### src/rtl/key_debounce_if.sv
// Key signal bundle: raw mechanical key in, debounced level and long-press pulse out.
interface key_debounce_if;
    logic key_raw;
    logic key_out;
    logic long_press;

    modport master (
        output key_raw,
        input  key_out,
        input  long_press
    );

    modport slave (
        input  key_raw,
        output key_out,
        output long_press
    );
endinterface

### src/rtl/key_debounce.sv
// Mechanical key debouncer: 2-flop synchronizer feeding a 4-state debounce FSM.
// Define KEY_DEBOUNCE_LONG_PRESS_EN to build the long-press counter and pulse.
module key_debounce #(
    parameter int unsigned DB_CYCLES   = 1000000,
    parameter int unsigned CNT_W       = 20,
    parameter bit          ACTIVE_LOW  = 1'b1,
    parameter int unsigned LONG_CYCLES = 50000000
) (
    input  logic             clk,
    input  logic             rst,
    key_debounce_if.slave    bus,
    output logic [1:0]       o_dbg_state,
    output logic [CNT_W-1:0] o_dbg_cnt
);

    typedef enum logic [1:0] {
        ST_RELEASED     = 2'd0,
        ST_PRESS_WAIT   = 2'd1,
        ST_PRESSED      = 2'd2,
        ST_RELEASE_WAIT = 2'd3
    } state_t;

    localparam logic [CNT_W-1:0] DB_LAST = CNT_W'(DB_CYCLES - 1);

    logic             r_sync1;
    logic             r_sync2;
    logic             w_s;
    state_t           r_state;
    logic [CNT_W-1:0] r_cnt;
    logic             r_key_out;

    // Synchronizer idles at the released level so reset never looks like a press.
    always_ff @(posedge clk) begin
        if (rst) begin
            r_sync1 <= ACTIVE_LOW;
            r_sync2 <= ACTIVE_LOW;
        end else begin
            r_sync1 <= bus.key_raw;
            r_sync2 <= r_sync1;
        end
    end

    assign w_s = r_sync2 ^ ACTIVE_LOW;

`ifdef KEY_DEBOUNCE_LONG_PRESS_EN
    localparam int unsigned    LW        = $clog2(LONG_CYCLES) + 1;
    localparam logic [LW-1:0] LONG_LAST = LW'(LONG_CYCLES - 1);

    logic [LW-1:0] r_long_cnt;
    logic          r_long_done;
    logic          r_long_press;
`endif

    always_ff @(posedge clk) begin
        if (rst) begin
            r_state   <= ST_RELEASED;
            r_cnt     <= '0;
            r_key_out <= 1'b0;
`ifdef KEY_DEBOUNCE_LONG_PRESS_EN
            r_long_cnt   <= '0;
            r_long_done  <= 1'b0;
            r_long_press <= 1'b0;
`endif
        end else begin
`ifdef KEY_DEBOUNCE_LONG_PRESS_EN
            // Hold time keeps counting through a release bounce; done flag limits one pulse per press.
            r_long_press <= 1'b0;
            if (r_state == ST_PRESSED || r_state == ST_RELEASE_WAIT) begin
                if (r_long_cnt != LONG_LAST) begin
                    r_long_cnt <= r_long_cnt + LW'(1);
                end else if (!r_long_done) begin
                    r_long_press <= 1'b1;
                    r_long_done  <= 1'b1;
                end
            end
`endif
            case (r_state)
                ST_RELEASED: begin
                    if (w_s) begin
                        r_state <= ST_PRESS_WAIT;
                        r_cnt   <= '0;
                    end
                end
                ST_PRESS_WAIT: begin
                    if (!w_s) begin
                        r_state <= ST_RELEASED;
                        r_cnt   <= '0;
                    end else if (r_cnt == DB_LAST) begin
                        r_state   <= ST_PRESSED;
                        r_cnt     <= '0;
                        r_key_out <= 1'b1;
                    end else begin
                        r_cnt <= r_cnt + CNT_W'(1);
                    end
                end
                ST_PRESSED: begin
                    if (!w_s) begin
                        r_state <= ST_RELEASE_WAIT;
                        r_cnt   <= '0;
                    end
                end
                ST_RELEASE_WAIT: begin
                    if (w_s) begin
                        r_state <= ST_PRESSED;
                        r_cnt   <= '0;
                    end else if (r_cnt == DB_LAST) begin
                        r_state   <= ST_RELEASED;
                        r_cnt     <= '0;
                        r_key_out <= 1'b0;
`ifdef KEY_DEBOUNCE_LONG_PRESS_EN
                        r_long_cnt  <= '0;
                        r_long_done <= 1'b0;
`endif
                    end else begin
                        r_cnt <= r_cnt + CNT_W'(1);
                    end
                end
                default: begin
                    r_state <= ST_RELEASED;
                    r_cnt   <= '0;
                end
            endcase
        end
    end

    assign bus.key_out = r_key_out;
`ifdef KEY_DEBOUNCE_LONG_PRESS_EN
    assign bus.long_press = r_long_press;
`else
    assign bus.long_press = 1'b0;
`endif

    assign o_dbg_state = r_state;
    assign o_dbg_cnt   = r_cnt;

endmodule
### src/flat_wrapper.sv
// flat-port wrapper written by rule: the top's interface ports become plain ports
module key_debounce_flat 
#(
    parameter int unsigned DB_CYCLES   = 1000000,
    parameter int unsigned CNT_W       = 20,
    parameter bit          ACTIVE_LOW  = 1'b1,
    parameter int unsigned LONG_CYCLES = 50000000
)
  (clk, rst, o_dbg_state, o_dbg_cnt, bus_key_raw, bus_key_out, bus_long_press);
  key_debounce_if bus_i ();
  input  logic clk;
  input  logic rst;
  output logic [1:0] o_dbg_state;
  output logic [CNT_W-1:0] o_dbg_cnt;
  input wire logic [$bits(bus_i.key_raw)-1:0] bus_key_raw;
  output wire logic [$bits(bus_i.key_out)-1:0] bus_key_out;
  output wire logic [$bits(bus_i.long_press)-1:0] bus_long_press;
  assign bus_i.key_raw = bus_key_raw;
  assign bus_key_out = bus_i.key_out;
  assign bus_long_press = bus_i.long_press;
  key_debounce #(.DB_CYCLES(DB_CYCLES), .CNT_W(CNT_W), .ACTIVE_LOW(ACTIVE_LOW), .LONG_CYCLES(LONG_CYCLES)) u_core (.clk(clk), .rst(rst), .bus(bus_i), .o_dbg_state(o_dbg_state), .o_dbg_cnt(o_dbg_cnt));
endmodule
### config.mk
export PLATFORM = ihp-sg13g2
export DESIGN_NAME = key_debounce_flat
export DESIGN_NICKNAME = d
export VERILOG_FILES = /design/src/rtl/key_debounce_if.sv /design/src/rtl/key_debounce.sv /design/src/flat_wrapper.sv
export SDC_FILE = /design/constraint.sdc
export NUM_CORES = 1
export LEC_CHECK = 0
export ABC_CLOCK_PERIOD_IN_PS = 3400
export BUFFER_PORTS_ARGS = -buffer_cell sg13g2_buf_2
export CAP_MARGIN = 20
export CORE_MARGIN = 22
export CORE_UTILIZATION = 40
export DETAILED_ROUTE_END_ITERATION = 8
export GPL_TIMING_DRIVEN = 1
export PLACE_DENSITY = 0.59
export RECOVER_POWER = 50
export SLEW_MARGIN = 10
export SYNTH_ARGS = -nofsm -noshare
export SYNTH_HDL_FRONTEND = slang
export SYNTH_SLANG_ARGS = --single-unit
### constraint.sdc
create_clock -name clk -period 3.4 [get_ports clk]
set_input_delay 0.17 -clock clk [delete_from_list [all_inputs] [get_ports clk]]
set_output_delay 0.17 -clock clk [all_outputs]
set_load 0.005 [all_outputs]
==> key figures <==
Status
  • Run status: completed

Clocking
  • Clk sinks: 25
  • CTS H-tree lvls: 2
  • CTS tree: built
  • Number of buffers inserted by hold repair at cts: 0
  • Post-CTS Setup Bufs: 0
  • Worst-skew pair later-pin latency: 0.20 ns
  • CTS root buf: buf_4
  • Worst-case clock buffer depth: 2
  • Clock Pin Slew Worst Setup and Hold Paths: 0.05 ns
  • CTS Buf Count: 5
  • CTS resizes: 0

STA
  • Final hold viol count: 0
  • Final Skew: 0.00338 ns
  • Final setup violation count: 0
  • Tmin final: 1.67 ns
  • Post-Route Setup TNS: 0 ns
  • Slew margin rel.: 85.5%
  • Unrepaired setup endpoints after global routing: false
  • Fmax: 0.600 GHz
  • Fin crit share: 49.0%
  • Slew @ Worst Pin: 0.363 ns
  • Max-fanout violation count: 0
  • Final hold slack: 0.139 ns
  • Slew Viols, Final: 0

Logic synthesis
  • Yosys reg bits: 25
  • Simple-gate portion of the synthesized area: 38.6%
  • Synth Flop Type: dfrbpq_1
  • Post-Syn Instances: 204
  • Count leader, synth: nand4_1
  • Main combinational cell family by area after synthesis: simple AND/OR/NAND/NOR gates
  • Compound-gate portion of the synthesized area: 10.3%
  • Post-synthesis xor/xnor area fraction: 0.491%
  • Ys Warns: 1
  • Sequential share of the synthesized area: 41.5%
  • Top post-synthesis cells by area: dfrbpq_1 41%, nand4_1 9.6%, a21oi_1 6.1%, nand3_1 5.2%, nor2_1 4.4%
  • Syn_area_per_cell: 14.5 sq um
  • Synth unique cells: 32
  • Post-synth top area share: 41.5%
  • Yosys top cell by area: dfrbpq_1
  • Mux cell area share after synthesis: 0.614%
  • Synth top cells by count: 26 x nand4_1, 25 x dfrbpq_1, 20 x a21oi_1
  • Mapped cell area: 2950 sq um

Layout
  • Layout cell share with drive strength beyond 1: 4.56%
  • Post-route insts no fill: 263
  • Reg area: 1220 sq um
  • Fill count: 465
  • Multi-input logic area: 1480 sq um
  • Final Instance Area: 3350 sq um
  • Nets@finish: 265
  • Final antenna diode count: 0
  • P&R area growth vs syn: 13.6%

Power and ir drop
  • PnR Total Power: 0.545 mW
  • Pwr dens: 163 nW/um^2
  • Lkg Pwr: 238 nW
  • Maximum VDD drop: 1.40 mV

Critical path
  • Worst path slowest cell: nand3_1
  • CP most frequent cell: nand4_1
  • WS Path Type: reg2reg
  • CP bufs+invs: 2
  • CP endpoint kind: flip-flop
  • CP required: 3.47 ns
  • Worst stage delay on the critical path: 0.34 ns
  • Crit-path cells: nand3_1 -> nor3_2 -> nand4_1 -> buf_1 -> buf_1 -> nand4_1 -> nand4_1
  • Crit-path max FO: 8
  • Critical Path Start Type: flip-flop
  • CP delay by family, top: simple AND/OR/NAND/NOR gates
  • Crit path DAT: 1.74 ns

Detailed routing
  • DR vias/cell: 5.92
  • 1st-iter DRT viols: 76
  • Via Count: 1556
  • Drt total wl: 5690 um
  • ANT nets after route: 0
  • DRC Markers: 0
  • WL per Instance: 21.6 um
  • Detailed Routing Iterations Pass 1: 4

Die
  • Initial Util: 41.6%
  • I/O Pins: 27
  • Die width: 130 um
  • N_taps: 0
  • CORE AREA: 7110 sq um
  • Num rows: 22
  • Die Ht: 130 um
  • Die ar.: 16900 sq um

GRT
  • Antenna violations before repair: 0
  • Vias in the first global route: 1474
  • First-pass GRT wire length: 9100 um
  • Largest net degree at the start of global routing: 9
  • Grt total ovfl: 0
  • Gr usage total: 4.66%

Place
  • Number of buffers added on ports: 25
  • Dpl hpwl: 4440 um
  • Placed cells: 255
  • GP Congestion: 0.483
  • Post-place instance area: 3310 sq um

Worst hold path
  • HP Class: in2reg

Flow run
  • Max Cap Viol: 0
-- layout by cell type, fill, tap and decap left out, drive strengths merged --
| cell | netlist | final |
|---|---|---|
| a21o | 1 | 1 |
| a21oi | 20 | 20 |
| a22oi | 1 | 1 |
| and2 | 4 | 4 |
| and3 | 1 | 1 |
| and4 | 2 | 2 |
| buf | 15 | 47 |
| dfrbpq | 25 | 25 |
| inv | 12 | 15 |
| mux2 | 1 | 1 |
| nand2 | 11 | 11 |
| nand2b | 5 | 5 |
| nand3 | 17 | 17 |
| nand3b | 3 | 3 |
| nand4 | 26 | 26 |
| nor2 | 18 | 18 |
| nor2b | 6 | 6 |
| nor3 | 6 | 6 |
| nor4 | 9 | 9 |
| o21ai | 11 | 11 |
| or2 | 3 | 3 |
| or3 | 2 | 2 |
| or4 | 2 | 2 |
| tiehi | 1 | 25 |
| tielo | 1 | 1 |
| xnor2 | 1 | 1 |
-- routing by layer --
layer	vias up	wire, um	GRT usage (%)
Metal1	844	-	-
Metal2	699	3140	12.3
Metal3	13	2500	7.03
Metal4	0	52	0
Metal5	-	0	0
-- worst paths after layout --
| kind | end | slack (ns) | cells after the start | from |
|---|---|---|---|---|
| max | u_core.o_dbg_cnt[18] | 1.73 | 7 | u_core.o_dbg_cnt[2] |
| min | u_core.r_sync1 | 0.14 | 2 | bus_key_raw |
| max reg2reg | u_core.o_dbg_cnt[18] | 1.73 | 7 | u_core.o_dbg_cnt[2] |
| min reg2reg | u_core.r_sync2 | 0.29 | 1 | u_core.r_sync1 |
-- power breakdown --
part / switching [mW] / internal, mW / total (mW)
clock: 0.0664 / 0.0571 / 0.124
sequential: 0.00223 / 0.399 / 0.401
combinational: 0.0147 / 0.00552 / 0.0203
-- metrics by stage --
stage / setup WS (ns) / utilization [%]
detailed placement: 1.75 / 46.6
CTS: 1.74 / 47.8
finish: 1.73 / 47.2
global placement: 1.83 / 46.6
global route: 1.59 / 47.2
floorplan: 2.32 / -
-- layout make-up --
| class | count | share of cell area (%) |
|---|---|---|
| clock buffer | 5 | 2.16 |
| sequential | 25 | 36.5 |
| tie | 26 | 5.62 |
| inverter | 12 | 1.95 |
| clock inverter | 3 | 0.487 |
| timing repair buffer | 42 | 9.19 |
| multi-input combinational | 150 | 44.1 |
-- worst register-to-register path: stages (launching register included) --
cell and delay (ns):
dfrbpq_1 0.25, nand3_1 0.34, nor3_2 0.17, nand4_1 0.26, buf_1 0.17, buf_1 0.17, nand4_1 0.08, nand4_1 0.10
-- registers in the layout, indices dropped and copies added (netlist names) --
signal / count
u_core.r_sync2: 1
u_core.o_dbg_state: 2
u_core.o_dbg_cnt: 20
u_core.r_sync1: 1
u_core.bus.key_out: 1
-- cell families after synthesis --
logic type | Yosys count
flip-flops | 25
multiplexers | 1
AND/OR/NAND/NOR | 115
AO/OA/AOI/OAI | 33
buffers and inverters | 27
other | 2
XOR/XNOR | 1
No activity file was read; power rests on OpenSTA's default activity.
